--- config.mk ---
export PLATFORM = ihp-sg13g2
export DESIGN_NAME = dp_iso_lane_scheduler
export DESIGN_NICKNAME = d
export VERILOG_FILES = /design/src/rtl/dp_iso_pkg.sv /design/src/rtl/dp_iso_lane_mux.sv /design/src/rtl/dp_iso_lane_scheduler.sv
export SDC_FILE = /design/constraint.sdc
export NUM_CORES = 1
export LEC_CHECK = 0
export ABC_CLOCK_PERIOD_IN_PS = 3650
export BUFFER_PORTS_ARGS = -buffer_cell sg13g2_buf_1
export CORE_MARGIN = 20
export CORE_UTILIZATION = 46
export CTS_BUF_LIST = sg13g2_buf_4 sg13g2_buf_8 sg13g2_buf_16
export DETAILED_ROUTE_END_ITERATION = 16
export PLACE_DENSITY = 0.7
export SETUP_SLACK_MARGIN = 0.02
export SLEW_MARGIN = 20
export SYNTH_ARGS = -nofsm -noshare
export SYNTH_HDL_FRONTEND = slang
export SYNTH_SLANG_ARGS = --single-unit
--- constraint.sdc ---
create_clock -name clk -period 3.65 [get_ports clk]
set_input_delay 0.73 -clock clk [delete_from_list [all_inputs] [get_ports clk]]
set_output_delay 0.73 -clock clk [all_outputs]
set_load 0.05 [all_outputs]
--- src/rtl/dp_iso_pkg.sv ---
`default_nettype none
// ============================================================================
//  Module   : dp_iso_pkg
//  Purpose  : Shared definitions for the DP isochronous lane scheduler.
//             - FSM state encoding
//             - main-link control symbol codes
//             - lane-count encodings, mux select codes
//             - lane-count to active-lane mask helper
//  Ports    : none (package)
//  Revision : 1.0 - initial release
// ============================================================================
package dp_iso_pkg;

    localparam int NUM_LANES = 4;

    // Scheduler FSM state encoding
    typedef logic [2:0] iso_state_t;
    localparam iso_state_t ST_IDLE   = 3'd0;
    localparam iso_state_t ST_BE     = 3'd1;
    localparam iso_state_t ST_ACTIVE = 3'd2;
    localparam iso_state_t ST_BS     = 3'd3;
    localparam iso_state_t ST_BLANK  = 3'd4;

    // Main-link symbol codes (K codes carry the control flag)
    localparam logic [7:0] BE_SYM    = 8'hFB;
    localparam logic [7:0] BS_SYM    = 8'hBC;
    localparam logic [7:0] SR_SYM    = 8'h1C;
    localparam logic [7:0] DUMMY_SYM = 8'h00;

    // cfg_lane_count encodings; code 2 is not a legal DP width and maps to 4
    localparam logic [1:0] LC_1LANE     = 2'd0;
    localparam logic [1:0] LC_2LANE     = 2'd1;
    localparam logic [1:0] LC_4LANE_ALT = 2'd2;
    localparam logic [1:0] LC_4LANE     = 2'd3;

    // Per-lane symbol source select
    typedef logic [1:0] lane_sel_t;
    localparam lane_sel_t SEL_DUMMY = 2'd0;
    localparam lane_sel_t SEL_DATA  = 2'd1;
    localparam lane_sel_t SEL_CTRL  = 2'd2;

    function automatic logic [NUM_LANES-1:0] lane_mask(input logic [1:0] lane_count);
        logic [NUM_LANES-1:0] mask;
        case (lane_count)
            LC_1LANE: mask = 4'b0001;
            LC_2LANE: mask = 4'b0011;
            default:  mask = 4'b1111;
        endcase
        return mask;
    endfunction

endpackage
`default_nettype wire

--- src/rtl/dp_iso_lane_mux.sv ---
`default_nettype none
// ============================================================================
//  Module   : dp_iso_lane_mux
//  Purpose  : Combinational per-lane symbol selector. Each enabled lane
//             carries either its byte of the pixel word, the shared control
//             symbol (flagged as K code) or the dummy symbol. Disabled lanes
//             are forced to 0 with flag 0.
//  Ports    : i_sel       - symbol source select (dummy/data/control)
//             i_ctrl_sym  - control symbol for all enabled lanes
//             i_data      - pixel word, byte k for lane k
//             i_lane_en   - active-lane mask
//             o_lane_sym  - per-lane symbol
//             o_lane_flag - per-lane control-symbol flag
//  Revision : 1.0 - initial release
// ============================================================================
module dp_iso_lane_mux
    import dp_iso_pkg::*;
#(
    parameter int AUX_DATA_WIDTH = 8
) (
    input  lane_sel_t                                   i_sel,
    input  logic [AUX_DATA_WIDTH-1:0]                   i_ctrl_sym,
    input  logic [NUM_LANES*AUX_DATA_WIDTH-1:0]         i_data,
    input  logic [NUM_LANES-1:0]                        i_lane_en,
    output logic [NUM_LANES-1:0][AUX_DATA_WIDTH-1:0]    o_lane_sym,
    output logic [NUM_LANES-1:0]                        o_lane_flag
);

    localparam logic [AUX_DATA_WIDTH-1:0] c_DUMMY = AUX_DATA_WIDTH'(DUMMY_SYM);

    for (genvar i = 0; i < NUM_LANES; i++) begin : g_lane
        assign o_lane_sym[i]  = !i_lane_en[i]        ? '0 :
                                (i_sel == SEL_DATA)  ? i_data[i*AUX_DATA_WIDTH +: AUX_DATA_WIDTH] :
                                (i_sel == SEL_CTRL)  ? i_ctrl_sym :
                                                       c_DUMMY;
        assign o_lane_flag[i] = i_lane_en[i] && (i_sel == SEL_CTRL);
    end

endmodule
`default_nettype wire

--- src/rtl/dp_iso_lane_scheduler.sv ---
`default_nettype none
// ============================================================================
//  Module   : dp_iso_lane_scheduler
//  Purpose  : Frames each video line of the isochronous main-link stream as
//             BE, active pixel words, BS (or SR), blanking, and spreads the
//             accepted pixel bytes over 1, 2 or 4 lanes. All lane outputs
//             are registered: the symbol chosen while the FSM sits in a
//             state appears on the lanes one cycle later.
//  Macro    : ISO_SR_INSERT_EN - when defined, every SR_PERIOD-th BS slot
//             (starting with the first after reset) carries SR instead.
//  Ports    : clk, rst_n                 - clock, async active-low reset
//             cfg_en                     - enable line generation
//             cfg_lane_count             - 0:1 lane, 1:2 lanes, 2/3:4 lanes
//             cfg_active_syms            - active words per line
//             cfg_blank_syms             - blanking symbols per line
//             in_data, in_valid, in_ready- pixel word stream
//             iso_symbols_lane0..3       - per-lane output symbol
//             control_sym_flag_lane0..3  - per-lane K-code flag
//             line_done                  - pulse with last blanking symbol
//             underflow                  - pulse with each stall symbol
//  Revision : 1.0 - initial release
// ============================================================================
module dp_iso_lane_scheduler
    import dp_iso_pkg::*;
#(
    parameter int AUX_DATA_WIDTH = 8,
    parameter int CNT_W          = 16,
    parameter int SR_PERIOD      = 512
) (
    input  logic                          clk,
    input  logic                          rst_n,
    input  logic                          cfg_en,
    input  logic [1:0]                    cfg_lane_count,
    input  logic [CNT_W-1:0]              cfg_active_syms,
    input  logic [CNT_W-1:0]              cfg_blank_syms,
    input  logic [4*AUX_DATA_WIDTH-1:0]   in_data,
    input  logic                          in_valid,
    output logic                          in_ready,
    output logic [AUX_DATA_WIDTH-1:0]     iso_symbols_lane0,
    output logic [AUX_DATA_WIDTH-1:0]     iso_symbols_lane1,
    output logic [AUX_DATA_WIDTH-1:0]     iso_symbols_lane2,
    output logic [AUX_DATA_WIDTH-1:0]     iso_symbols_lane3,
    output logic                          control_sym_flag_lane0,
    output logic                          control_sym_flag_lane1,
    output logic                          control_sym_flag_lane2,
    output logic                          control_sym_flag_lane3,
    output logic                          line_done,
    output logic                          underflow
);

    localparam logic [CNT_W-1:0] c_ONE = {{(CNT_W-1){1'b0}}, 1'b1};

    // ------------------------------------------------------------------
    // State and shadow configuration
    // ------------------------------------------------------------------
    iso_state_t             r_state;
    iso_state_t             w_next_state;
    logic [1:0]             r_lane_count;
    logic [CNT_W-1:0]       r_active_syms;
    logic [CNT_W-1:0]       r_blank_syms;
    logic [CNT_W-1:0]       r_cnt;

    logic                   w_active_last;
    logic                   w_blank_last;
    logic                   w_accept;
    logic                   w_stall;
    logic                   w_line_done;
    lane_sel_t              w_sel;
    logic [7:0]             w_ctrl_sym;
    logic [7:0]             w_bs_sym;

    logic [NUM_LANES-1:0][AUX_DATA_WIDTH-1:0] w_lane_sym;
    logic [NUM_LANES-1:0]                     w_lane_flag;
    logic [NUM_LANES-1:0][AUX_DATA_WIDTH-1:0] r_lane_sym;
    logic [NUM_LANES-1:0]                     r_lane_flag;
    logic                                     r_in_ready;
    logic                                     r_line_done;
    logic                                     r_underflow;

    // A count of zero never reaches these compares: BE skips ACTIVE and
    // BS skips BLANK in that case.
    assign w_active_last = (r_cnt == (r_active_syms - c_ONE));
    assign w_blank_last  = (r_cnt == (r_blank_syms  - c_ONE));

    // ------------------------------------------------------------------
    // BS slot symbol: optionally replaced by SR on a fixed cadence
    // ------------------------------------------------------------------
`ifdef ISO_SR_INSERT_EN
    localparam int               c_SR_W    = (SR_PERIOD > 1) ? $clog2(SR_PERIOD) : 1;
    localparam logic [c_SR_W-1:0] c_SR_LAST = c_SR_W'(SR_PERIOD - 1);

    logic [c_SR_W-1:0] r_sr_cnt;

    always_ff @(posedge clk or negedge rst_n) begin
        if (!rst_n) begin
            r_sr_cnt <= '0;
        end else if (r_state == ST_BS) begin
            r_sr_cnt <= (r_sr_cnt == c_SR_LAST) ? '0 : r_sr_cnt + 1'b1;
        end
    end

    assign w_bs_sym = (r_sr_cnt == '0) ? SR_SYM : BS_SYM;
`else
    assign w_bs_sym = BS_SYM;

    // SR_PERIOD only shapes the SR cadence; a non-positive value is never
    // meaningful, so it is referenced here to keep the parameter checked.
    if (SR_PERIOD < 1) begin : g_sr_period_invalid
    end
`endif

    // ------------------------------------------------------------------
    // FSM
    // ------------------------------------------------------------------
    always_ff @(posedge clk or negedge rst_n) begin
        if (!rst_n) begin
            r_state <= ST_IDLE;
        end else begin
            r_state <= w_next_state;
        end
    end

    always_comb begin
        w_next_state = r_state;
        w_sel        = SEL_DUMMY;
        w_ctrl_sym   = BE_SYM;
        w_accept     = 1'b0;
        w_stall      = 1'b0;
        w_line_done  = 1'b0;
        case (r_state)
            ST_IDLE: begin
                if (cfg_en) begin
                    w_next_state = ST_BE;
                end
            end
            ST_BE: begin
                w_sel        = SEL_CTRL;
                w_ctrl_sym   = BE_SYM;
                w_next_state = (r_active_syms == '0) ? ST_BS : ST_ACTIVE;
            end
            ST_ACTIVE: begin
                if (in_valid) begin
                    w_accept = 1'b1;
                    w_sel    = SEL_DATA;
                    if (w_active_last) begin
                        w_next_state = ST_BS;
                    end
                end else begin
                    w_stall = 1'b1;
                end
            end
            ST_BS: begin
                w_sel      = SEL_CTRL;
                w_ctrl_sym = w_bs_sym;
                if (r_blank_syms == '0) begin
                    w_next_state = cfg_en ? ST_BE : ST_IDLE;
                end else begin
                    w_next_state = ST_BLANK;
                end
            end
            ST_BLANK: begin
                if (w_blank_last) begin
                    w_line_done  = 1'b1;
                    w_next_state = cfg_en ? ST_BE : ST_IDLE;
                end
            end
            default: begin
                w_next_state = ST_IDLE;
            end
        endcase
    end

    // ------------------------------------------------------------------
    // Shadow config: only IDLE follows the live cfg_* inputs, so a line
    // in flight is immune to configuration changes.
    // ------------------------------------------------------------------
    always_ff @(posedge clk or negedge rst_n) begin
        if (!rst_n) begin
            r_lane_count  <= LC_1LANE;
            r_active_syms <= '0;
            r_blank_syms  <= '0;
        end else if (r_state == ST_IDLE) begin
            r_lane_count  <= cfg_lane_count;
            r_active_syms <= cfg_active_syms;
            r_blank_syms  <= cfg_blank_syms;
        end
    end

    // Shared ACTIVE/BLANK counter; holds across ACTIVE stalls
    always_ff @(posedge clk or negedge rst_n) begin
        if (!rst_n) begin
            r_cnt <= '0;
        end else begin
            case (r_state)
                ST_ACTIVE: begin
                    if (w_accept) begin
                        r_cnt <= w_active_last ? '0 : r_cnt + c_ONE;
                    end
                end
                ST_BLANK: begin
                    r_cnt <= w_blank_last ? '0 : r_cnt + c_ONE;
                end
                default: begin
                    r_cnt <= '0;
                end
            endcase
        end
    end

    // ------------------------------------------------------------------
    // Lane selection and output registers
    // ------------------------------------------------------------------
    dp_iso_lane_mux #(
        .AUX_DATA_WIDTH (AUX_DATA_WIDTH)
    ) u_lane_mux (
        .i_sel       (w_sel),
        .i_ctrl_sym  (AUX_DATA_WIDTH'(w_ctrl_sym)),
        .i_data      (in_data),
        .i_lane_en   (lane_mask(r_lane_count)),
        .o_lane_sym  (w_lane_sym),
        .o_lane_flag (w_lane_flag)
    );

    always_ff @(posedge clk or negedge rst_n) begin
        if (!rst_n) begin
            r_lane_sym  <= '0;
            r_lane_flag <= '0;
            r_in_ready  <= 1'b0;
            r_line_done <= 1'b0;
            r_underflow <= 1'b0;
        end else begin
            r_lane_sym  <= w_lane_sym;
            r_lane_flag <= w_lane_flag;
            // Registered from the next state so it is high exactly while
            // the FSM sits in ACTIVE.
            r_in_ready  <= (w_next_state == ST_ACTIVE);
            r_line_done <= w_line_done;
            r_underflow <= w_stall;
        end
    end

    assign in_ready               = r_in_ready;
    assign line_done              = r_line_done;
    assign underflow              = r_underflow;
    assign iso_symbols_lane0      = r_lane_sym[0];
    assign iso_symbols_lane1      = r_lane_sym[1];
    assign iso_symbols_lane2      = r_lane_sym[2];
    assign iso_symbols_lane3      = r_lane_sym[3];
    assign control_sym_flag_lane0 = r_lane_flag[0];
    assign control_sym_flag_lane1 = r_lane_flag[1];
    assign control_sym_flag_lane2 = r_lane_flag[2];
    assign control_sym_flag_lane3 = r_lane_flag[3];

endmodule
`default_nettype wire
==> impl_metrics.tcl, run 1 <==
set metrics [dict create \
    power.density_nw_per_um2 426 \
    die_w_um 177 \
    power.share.clock_pct 22.8 \
    floorplan.core_area_um2 18000 \
    synth.yosys.warnings 1 \
    fanout_violations 1 \
    leading_cell_types_in_the_layout_fill_and_taps_excluded "143 x buf_1, 91 x dfrbpq_1, 33 x mux2_1" \
    max-cap-violations 0 \
    n_tap_cell 0 \
    port_buffers 108 \
    drt-total-wl_mm 16.4 \
    avgSynthCellArea_um2 18.2 \
    cts_tree "done" \
    register_share_of_total_power_pct 48.1 \
    timing.hold.worst_path_depth 1 \
    wl_per_cell_um 27.3 \
    io-pin-count 109 \
    worst_clock_skew_ns 0.00591 \
    ys_types 34 \
    list_of_cells_traversed_by_the_critical_path "or4_1 > nor4_1 > nand3_1 > mux2_1 > and3_1 > nand4_1 > a22oi_1 > buf_1 > nor2_1" \
    flow.area_growth_from_synthesis_pct 16.4 \
    synth.largest_area_cell "dfrbpq_1" \
    share_comb_of_total_power_pct 29.1 \
    drt-metal2-wl_mm 8.56 \
    total_die_area_um2 31200 \
    static-leakage-power_nw 563 \
    hold_path_class "flop to flop" \
    placed_cells 578 \
    dp_hpwl_mm 13.3 \
    worst-endpoint-required_ns 3.99 \
    critical_path.max_fanout 8 \
    antennaDiodeCount 0 \
    postSynthNetCount 542 \
    maximum_number_of_pins_on_one_net_before_global_route_repair 17 \
    gp_routability_congestion 0.580 \
    num_vias 3614 \
    cp_data_arrival_time_ns 2.48 \
    cts_repair_resize_count 0 \
    synth.ff_latch_count 91 \
    synth_top_cells_by_area "dfrbpq_1 52%, mux2_1 7.0%, xnor2_1 4.1%, xor2_1 2.9%, a21oi_1 2.9%" \
    final_design_area_no_fill_um2 9990 \
    numCtsBuffers 17 \
    synth.cell_area_um2 8590 \
    clock_latency_reported_for_the_late_side_of_the_worst_skew_pair_ns 0.46 \
    synth-seq-area-share_pct 51.9 \
    cts_max_level 4 \
    fin_nets 667 \
    overflow 0 \
    finalCriticalPeriod_ns 2.15 \
    first_global_vias 3661 \
    grt_usage_pct 7.13 \
    metal4_routed_wl_um 249 \
    viasPerCell 6.02 \
    antenna_found_initial 0 \
    p_int_w 0.00303 \
    max_freq_ghz 0.465 \
    worst-slew-pin-transition_ns 0.734 \
    highest_signal_layer "Metal5" \
    global_route_wire_length_before_repair_mm 25.0 \
    irDropWorstVdd_v 0.00380 \
    worst-setup-path-type "flop to flop" \
    clk_root_buffer_cell "buf_4" \
    report.final.setup_viol 0 \
    cts-root-to-sink-buffers 2 \
    finish.cell_count_without_fillers 600 \
    post-cts-setup-buffer-count 0 \
    power_switching_share_pct 28.8 \
    first_iter_violations 228 \
    syn-instance-count 472 \
    antenna_left 0 \
    crit_path_start_kind "flop" \
    detail_route.drc_violations 0 \
    layout.filler_cells 958 \
    critical_path_endpoint_category "flop" \
    slowest_stage "nor4_1" \
    ys_dominant_reg_cell "dfrbpq_1" \
    layout-drive-gt1-share_pct 5.33 \
    outcome "finished, violations left" \
    hold_viol 0 \
    cts.sink_count 91 \
    violations "max-fanout violations" \
    wl_metal3_mm 7.55 \
    slew_headroom_pct 70.7 \
    crit_path_max_incr_delay_ns 0.36 \
    post-route-util_pct 55.4 \
    netlist.area_leader.share_pct 51.9 \
    power_switching_w 0.00123 \
    finalCritPeriodShare_pct 58.9 \
    mostFrequentLayoutCell "buf_1" \
    timing.reg2reg.worst_path_depth 9 \
    initial_utilization_pct 47.6 \
    final-max-slew-violation-count 0 \
    timing.setup.tns_ns 0 \
    vertical_extent_of_the_die_um 177 \
    path_clk_slew_ns 0.04 \
    first_pass_iters 4 \
    hold_buffers 0 \
    post_dp_cell_area_um2 9220 \
    grt_setup_unrepaired "false" \
    fp-row-count 35 \
]
## cells in the mapped netlist, types with 10 or more instances
library cell,instances
mux2_1,33
xnor2_1,24
o21ai_1,17
nor3_1,15
dfrbpq_1,91
nor2_2,10
inv_1,19
nand4_1,15
a21o_1,10
xor2_1,17
buf_1,27
a21oi_1,27
nand3_1,13
nand2_1,26
nor2_1,31
nor2b_1,25
and2_1,10
## worst paths after layout
check	startpoint	end	slack, ns
setup / recovery	r_blank_syms[1]$_DFFE_PN0P_	r_cnt[1]$_DFFE_PN0P_	1.50
hold / removal	r_lane_count[0]$_DFFE_PN0P_	r_lane_count[0]$_DFFE_PN0P_	0.33
setup reg to reg	r_blank_syms[1]$_DFFE_PN0P_	r_cnt[1]$_DFFE_PN0P_	1.50
hold reg to reg	r_lane_count[0]$_DFFE_PN0P_	r_lane_count[0]$_DFFE_PN0P_	0.33
max in group asynchronous	rst_n	iso_symbols_lane1[5]$_DFF_PN0_	2.18
min in group asynchronous	rst_n	r_cnt[14]$_DFFE_PN0P_	0.52
## worst max-delay path, delay by kind of cell, from the launching register on
kind / cells / cell delay (ns)
and+or+nand+nor: 6 / 1.21
buffers and inverters: 1 / 0.24
AOI/OAI and AO/OA: 1 / 0.20
muxes: 1 / 0.18
DFF: 1 / 0.21
## power by group through the flow
stage | clock, W | sequential (W) | combinational [W]
4_1_cts | 0.000993 | 0.00205 | 0.00124
5_1_grt | 0.00103 | 0.00208 | 0.00134
3_3_place_gp | 0 | 0.00205 | 0.00121
6_report | 0.000971 | 0.00205 | 0.00124
3_5_place_dp | 0 | 0.00207 | 0.00124
2_1_floorplan | 0 | 0.00222 | 0.000838
## cells by family (layout without fill, tap and decap cells)
family	Yosys count	after routing	share of synthesized area (%)
flops	91	91	51.9
simple gates	189	189	21.1
buf+inv	57	185	5.96
xor+xnor	41	41	6.93
compound gates	61	61	7.10
mux	33	33	6.97
## metal layers
metal   vias up  global-route usage [%]
Metal3       68                    11.4
Metal5        -                       0
Metal4        2                       0
Metal1     1932                       -
Metal2     1612                    17.9
## layout make-up
type,instances,area [µm²],share of cell area [%]
sequential,91,4460,44.6
multi-input combinational,324,3620,36.2
timing repair buffer,144,1050,10.5
clock buffer,17,740,7.41
inverter,19,103,1.04
clock inverter,5,27.2,0.272
## per-stage QoR
stage / setup slack (ns) / hold slack [ns] / power, W
final: 1.50 / 0.333 / 0.00425
after global routing: 1.39 / 0.361 / 0.00446
after CTS: 1.54 / 0.339 / 0.00428
after detailed placement: 1.55 / 0.325 / 0.00330
after global placement: 1.67 / 0.316 / 0.00326
after floorplan: 1.91 / 0.299 / 0.00306
## flip-flops by register name, summed over array words and instances, names as in the netlist
name,count
iso_symbols_lane0,8
line_done,1
r_active_syms,16
in_ready,1
r_blank_syms,16
r_cnt,16
r_lane_count,2
underflow,1
r_lane_flag,3
iso_symbols_lane1,8
iso_symbols_lane3,8
iso_symbols_lane2,8
r_state,3
No activity file was read; power rests on OpenSTA's default activity.
==> run 2: changes to the inputs <==
Settings changed: ABC_CLOCK_PERIOD_IN_PS 3650 to 1850, PLACE_DENSITY 0.7 to 0.73.
Clock period 3.65 ns to 1.85 ns, I/O delays scaled along.
==> impl_metrics.tcl, run 2 (synthesis gave the netlist of run 1 again) <==
set metrics [dict create \
    final-max-slew-violation-count 0 \
    worst_hold_start "cfg_blank_syms[10]" \
    layout-drive-gt1-share_pct 7.31 \
    first_global_vias 3808 \
    cts_tree "done" \
    antenna_found_initial 0 \
    grt_usage_pct 7.36 \
    first_pass_iters 4 \
    crit_path_start_kind "flop" \
    irDropWorstVdd_v 0.00652 \
    worst_clock_skew_ns 0.00513 \
    maximum_number_of_pins_on_one_net_before_global_route_repair 17 \
    cts-root-to-sink-buffers 2 \
    initial_utilization_pct 47.6 \
    antenna_left 0 \
    final_design_area_no_fill_um2 10300 \
    finalCritPeriodShare_pct 96.0 \
    clock_latency_reported_for_the_late_side_of_the_worst_skew_pair_ns 0.46 \
    cp_data_arrival_time_ns 2.12 \
    detail_route.drc_violations 0 \
    total_die_area_um2 31200 \
    fp-row-count 35 \
    max-cap-violations 0 \
    first_iter_violations 145 \
    cts.sink_count 91 \
    port_buffers 108 \
    finalCriticalPeriod_ns 1.78 \
    global_route_wire_length_before_repair_mm 25.8 \
    critical_path_endpoint_category "flop" \
    mostFrequentLayoutCell "buf_1" \
    hold_viol 0 \
    n_tap_cell 0 \
    hold_path_class "primary input to flop" \
    worst-endpoint-required_ns 2.19 \
    critical_path.max_fanout 8 \
    layout.filler_cells 944 \
    drt-total-wl_mm 16.8 \
    drt-metal2-wl_mm 8.63 \
    gp_routability_congestion 0.575 \
    report.final.setup_viol 0 \
    totalPowerFinal_w 0.00856 \
    worst-setup-path-type "flop to flop" \
    static-leakage-power_nw 549 \
    wl_metal3_mm 7.92 \
    finish.cell_count_without_fillers 629 \
    reg.largest.list "r_active_syms x16, r_blank_syms x16, r_cnt x16" \
    regToRegStartpoint "r_blank_syms[3]$_DFFE_PN0P_" \
    vertical_extent_of_the_die_um 177 \
    post_dp_cell_area_um2 9370 \
    placed_cells 596 \
    flow.area_growth_from_synthesis_pct 19.6 \
    dp_hpwl_mm 13.4 \
    path_clk_slew_ns 0.04 \
    fanout_violations 1 \
    hold_buffers 0 \
    antennaDiodeCount 0 \
    overflow 0 \
    setup.worst_path.start "r_blank_syms[3]$_DFFE_PN0P_" \
    wl_per_cell_um 26.8 \
    floorplan.core_area_um2 18000 \
    cts_max_level 4 \
    num_vias 3669 \
    numCtsBuffers 17 \
    io-pin-count 109 \
    die_w_um 177 \
    worst-slew-pin-transition_ns 0.395 \
    outcome "finished, violations left" \
    slew_headroom_pct 84.2 \
    clk_root_buffer_cell "buf_4" \
    fin_nets 696 \
    leading_cell_types_in_the_layout_fill_and_taps_excluded "165 x buf_1, 88 x dfrbpq_1, 33 x mux2_1" \
    violations "max-fanout violations" \
    max_freq_ghz 0.563 \
    post-route-util_pct 56.9 \
    viasPerCell 5.83 \
    timing.setup.tns_ns 0 \
    power.density_nw_per_um2 833 \
    metal4_routed_wl_um 304 \
]
run 2: routing by layer:
layer   vias up  share of wire, %  global-route usage [%]
Metal1     1995                 -                       -
Metal2     1615                51                    17.9
Metal3       59                47                    12.2
Metal4        0               1.8                       0
Metal5        -                 0                       0
run 2: timing repair:
item | 4_1_cts | 5_1_grt
endpoints found under the setup margin | 15 | 16
setup buffers | 0 | 11
pin swaps | 2 | 8
resized for setup | 1 | 10
run 2: layout make-up:
type | count | area, µm² | share of cell area [%]
Sequential cell | 91 | 4460 | 43.5
Timing Repair Buffer | 173 | 1290 | 12.6
Multi-Input combinational cell | 324 | 3650 | 35.5
Clock inverter | 5 | 27.2 | 0.265
Clock buffer | 17 | 740 | 7.21
Inverter | 19 | 103 | 1.01
run 2: final timing paths:
check	slack (ns)	endpoint	cells past startpoint
min in group asynchronous	0.23	r_cnt[12]$_DFFE_PN0P_	1
max	0.07	r_cnt[3]$_DFFE_PN0P_	10
max in group asynchronous	1.11	r_active_syms[0]$_DFFE_PN0P_	3
min	0.07	r_blank_syms[10]$_DFFE_PN0P_	3
min reg2reg	0.31	iso_symbols_lane3[1]$_DFF_PN0_	1
max reg2reg	0.07	r_cnt[3]$_DFFE_PN0P_	10
run 2: power breakdown:
group	switching [W]	internal, W	total, W
clock	0.000606	0.00133	0.00194
sequential	0.000345	0.00366	0.00401
combinational	0.00153	0.00109	0.00262
total	0.00248	0.00608	0.00856
run 2: critical path, stage by stage (launching register included):
cell and delay (ns):
dfrbpq_2 0.19, or4_1 0.26, buf_2 0.11, or4_1 0.24, or4_1 0.22, nand4_1 0.06, nand4_1 0.17, a22oi_1 0.16
buf_2 0.12, buf_8 0.09, nor2_2 0.03
run 2: stage by stage:
stage               setup WS (ns)  hold slack (ns)
global route              -0.0180           0.0457
finish                     0.0749           0.0666
detailed placement        0.00585            0.302
CTS                        0.0329           0.0474
global placement            0.103            0.290
floorplan                   0.110            0.299
==> run 3: changes to the inputs <==
Settings changed: CORE_MARGIN 20 to not set, CTS_BUF_LIST sg13g2_buf_4 sg13g2_buf_8 sg13g2_buf_16 to not set.
==> impl_metrics.tcl, run 3 (synthesis gave the netlist of run 1 again) <==
set metrics [dict create \
    static-leakage-power_nw 564 \
    floorplan.core_area_um2 18000 \
    hold_path_class "primary input to flop" \
    clk_root_buffer_cell "buf_4" \
    max-cap-violations 0 \
    dp_hpwl_mm 12.7 \
    global_route_wire_length_before_repair_mm 24.7 \
    cts_tree "done" \
    antennaDiodeCount 0 \
    first_global_vias 3852 \
    numCtsBuffers 17 \
    worstSetupPathDepth 9 \
    crit_path_start_kind "flop" \
    worstPathBufferInverterCount 2 \
    worst-endpoint-required_ns 2.08 \
    crit_path_max_incr_delay_ns 0.24 \
    final-max-slew-violation-count 0 \
    worst-slew-pin-transition_ns 0.343 \
    flow.area_growth_from_synthesis_pct 15.1 \
    critical_path_endpoint_category "flop" \
    report.final.setup_viol 0 \
    gp_routability_congestion 0.488 \
    cts.sink_count 91 \
    cp_common_cell "or4_1" \
    wl_per_cell_um 25.9 \
    vertical_extent_of_the_die_um 172 \
    irDropWorstVdd_v 0.0102 \
    regToRegStartpoint "r_blank_syms[3]$_DFFE_PN0P_" \
    r2r-end "r_cnt[13]$_DFFE_PN0P_" \
    n_tap_cell 0 \
    slew_headroom_pct 86.3 \
    first_iter_violations 201 \
    path_clk_slew_ns 0.03 \
    antenna_found_initial 0 \
    clock_latency_reported_for_the_late_side_of_the_worst_skew_pair_ns 0.34 \
    layout.filler_cells 970 \
    placement.setup.worst_slack_ns 0.0324 \
    timing.reg2reg.worst_path_depth 9 \
    antenna_left 0 \
    finalCritPeriodShare_pct 93.7 \
    list_of_cells_traversed_by_the_critical_path "or4_1 > buf_4 > or4_1 > or4_1 > nand4_1 > nand4_1 > a22oi_1 > buf_4 > nor2_1" \
    setup.worst_path.start "r_blank_syms[3]$_DFFE_PN0P_" \
    max_freq_ghz 0.577 \
    worst_clock_skew_ns 0.00693 \
    initial_utilization_pct 47.6 \
    crit_end "r_cnt[13]$_DFFE_PN0P_" \
    io-pin-count 109 \
    grt_usage_pct 7.38 \
    first_pass_iters 4 \
    overflow 0 \
    maximum_number_of_pins_on_one_net_before_global_route_repair 17 \
    cts-root-to-sink-buffers 2 \
    fp-row-count 35 \
    worst-setup-path-type "flop to flop" \
    power.density_nw_per_um2 783 \
    viasPerCell 5.92 \
    final_critical_path_setup_slack_ns 0.117 \
    timing.reg2reg.setup_slack_ns 0.12 \
    violations "max-fanout violations" \
    reg.largest.list "r_active_syms x16, r_blank_syms x16, r_cnt x16" \
    slowest_stage "or4_1" \
    leading_cell_types_in_the_layout_fill_and_taps_excluded "154 x buf_1, 87 x dfrbpq_1, 33 x mux2_1" \
    fanout_violations 1 \
    timing.setup.tns_ns 0 \
    drt-total-wl_mm 16.1 \
    die_w_um 172 \
    layout-drive-gt1-share_pct 7.92 \
    cp_data_arrival_time_ns 1.96 \
    critical_path.max_fanout 8 \
    detail_route.drc_violations 0 \
    total_die_area_um2 29500 \
    num_vias 3662 \
    fin_nets 686 \
    finalCriticalPeriod_ns 1.73 \
    timing.critical_path.max_delay_family "simple AND/OR/NAND/NOR gates" \
    cts_max_level 4 \
    hold_viol 0 \
    mostFrequentLayoutCell "buf_1" \
    port_buffers 108 \
    outcome "finished, violations left" \
    hold_buffers 0 \
]
-- run 3: cell types whose count changed in the layout (fill, tap and decap cells not counted) --
cell      change
dfrbpq_1      -1
dfrbpq_2      +1
nor2_1        +2
nor4_2        +2
buf_1        -11
nor3_1        -1
nor3_2        +1
nor2_2        -2
nor4_1        -2
buf_4         +1
buf_8        +16
buf_16       -16
-- run 3: power breakdown --
| group | internal (W) | switching, W |
|---|---|---|
| clock | 0.000661 | 0.000487 |
| sequential | 0.00367 | 0.000387 |
| combinational | 0.00106 | 0.00147 |
| total | 0.00539 | 0.00234 |
-- run 3: what timing repair did --
action,CTS,global route
setup endpoints to repair,5,16
gates resized for setup,1,12
pin swaps,0,10
setup buffers,0,9
-- run 3: area by class of cell --
class                      count  area [µm²]  area share, %
clock buffer                  17         392           3.97
inverter                      19         103           1.05
multi-input combinational    324        3670           37.1
clock inverter                 5        27.2          0.275
sequential                    91        4470           45.2
timing repair buffer         163        1220           12.4
-- run 3: per-layer routing --
layer / track usage, % / part of all wire (%) / routed length, µm / vias up
Metal1: - / - / - / 1978
Metal2: 17.5 / 50 / 8070 / 1626
Metal3: 12.3 / 48 / 7650 / 58
Metal4: 0.262 / 2.1 / 332 / 0
Metal5: 0 / 0 / 0 / -
-- run 3: through the flow --
step           cells  power [W]  utilization, %  cell area, µm²  hold slack (ns)
2_1_floorplan    472    0.00604               -            8590            0.299
3_3_place_gp     588    0.00645            51.6            9310            0.312
3_5_place_dp     588    0.00653            51.6            9310            0.314
4_1_cts          610    0.00769            54.0            9740            0.169
5_1_grt          619    0.00813            54.8            9880            0.159
6_report         619    0.00773            54.8            9880            0.183
-- run 3: worst min-delay path by stage --
stage	start	to	slack (ns)	cells after the start
finish	cfg_blank_syms[10]	r_blank_syms[10]$_DFFE_PN0P_	0.18	3
global route	cfg_blank_syms[10]	r_blank_syms[10]$_DFFE_PN0P_	0.16	3
CTS	cfg_blank_syms[10]	r_blank_syms[10]$_DFFE_PN0P_	0.17	3
detailed placement	r_lane_count[0]$_DFFE_PN0P_	r_lane_count[0]$_DFFE_PN0P_	0.31	1
global placement	r_lane_count[0]$_DFFE_PN0P_	iso_symbols_lane1[2]$_DFF_PN0_	0.31	2
floorplan	r_lane_count[0]$_DFFE_PN0P_	r_lane_count[0]$_DFFE_PN0P_	0.30	1
-- run 3: worst reg2reg max path, stage delays in order (launching register included) --
cell	delay (ns)
dfrbpq_1	0.20
or4_1	0.21
buf_4	0.10
or4_1	0.24
or4_1	0.21
nand4_1	0.08
nand4_1	0.17
a22oi_1	0.19
buf_4	0.18
nor2_1	0.05
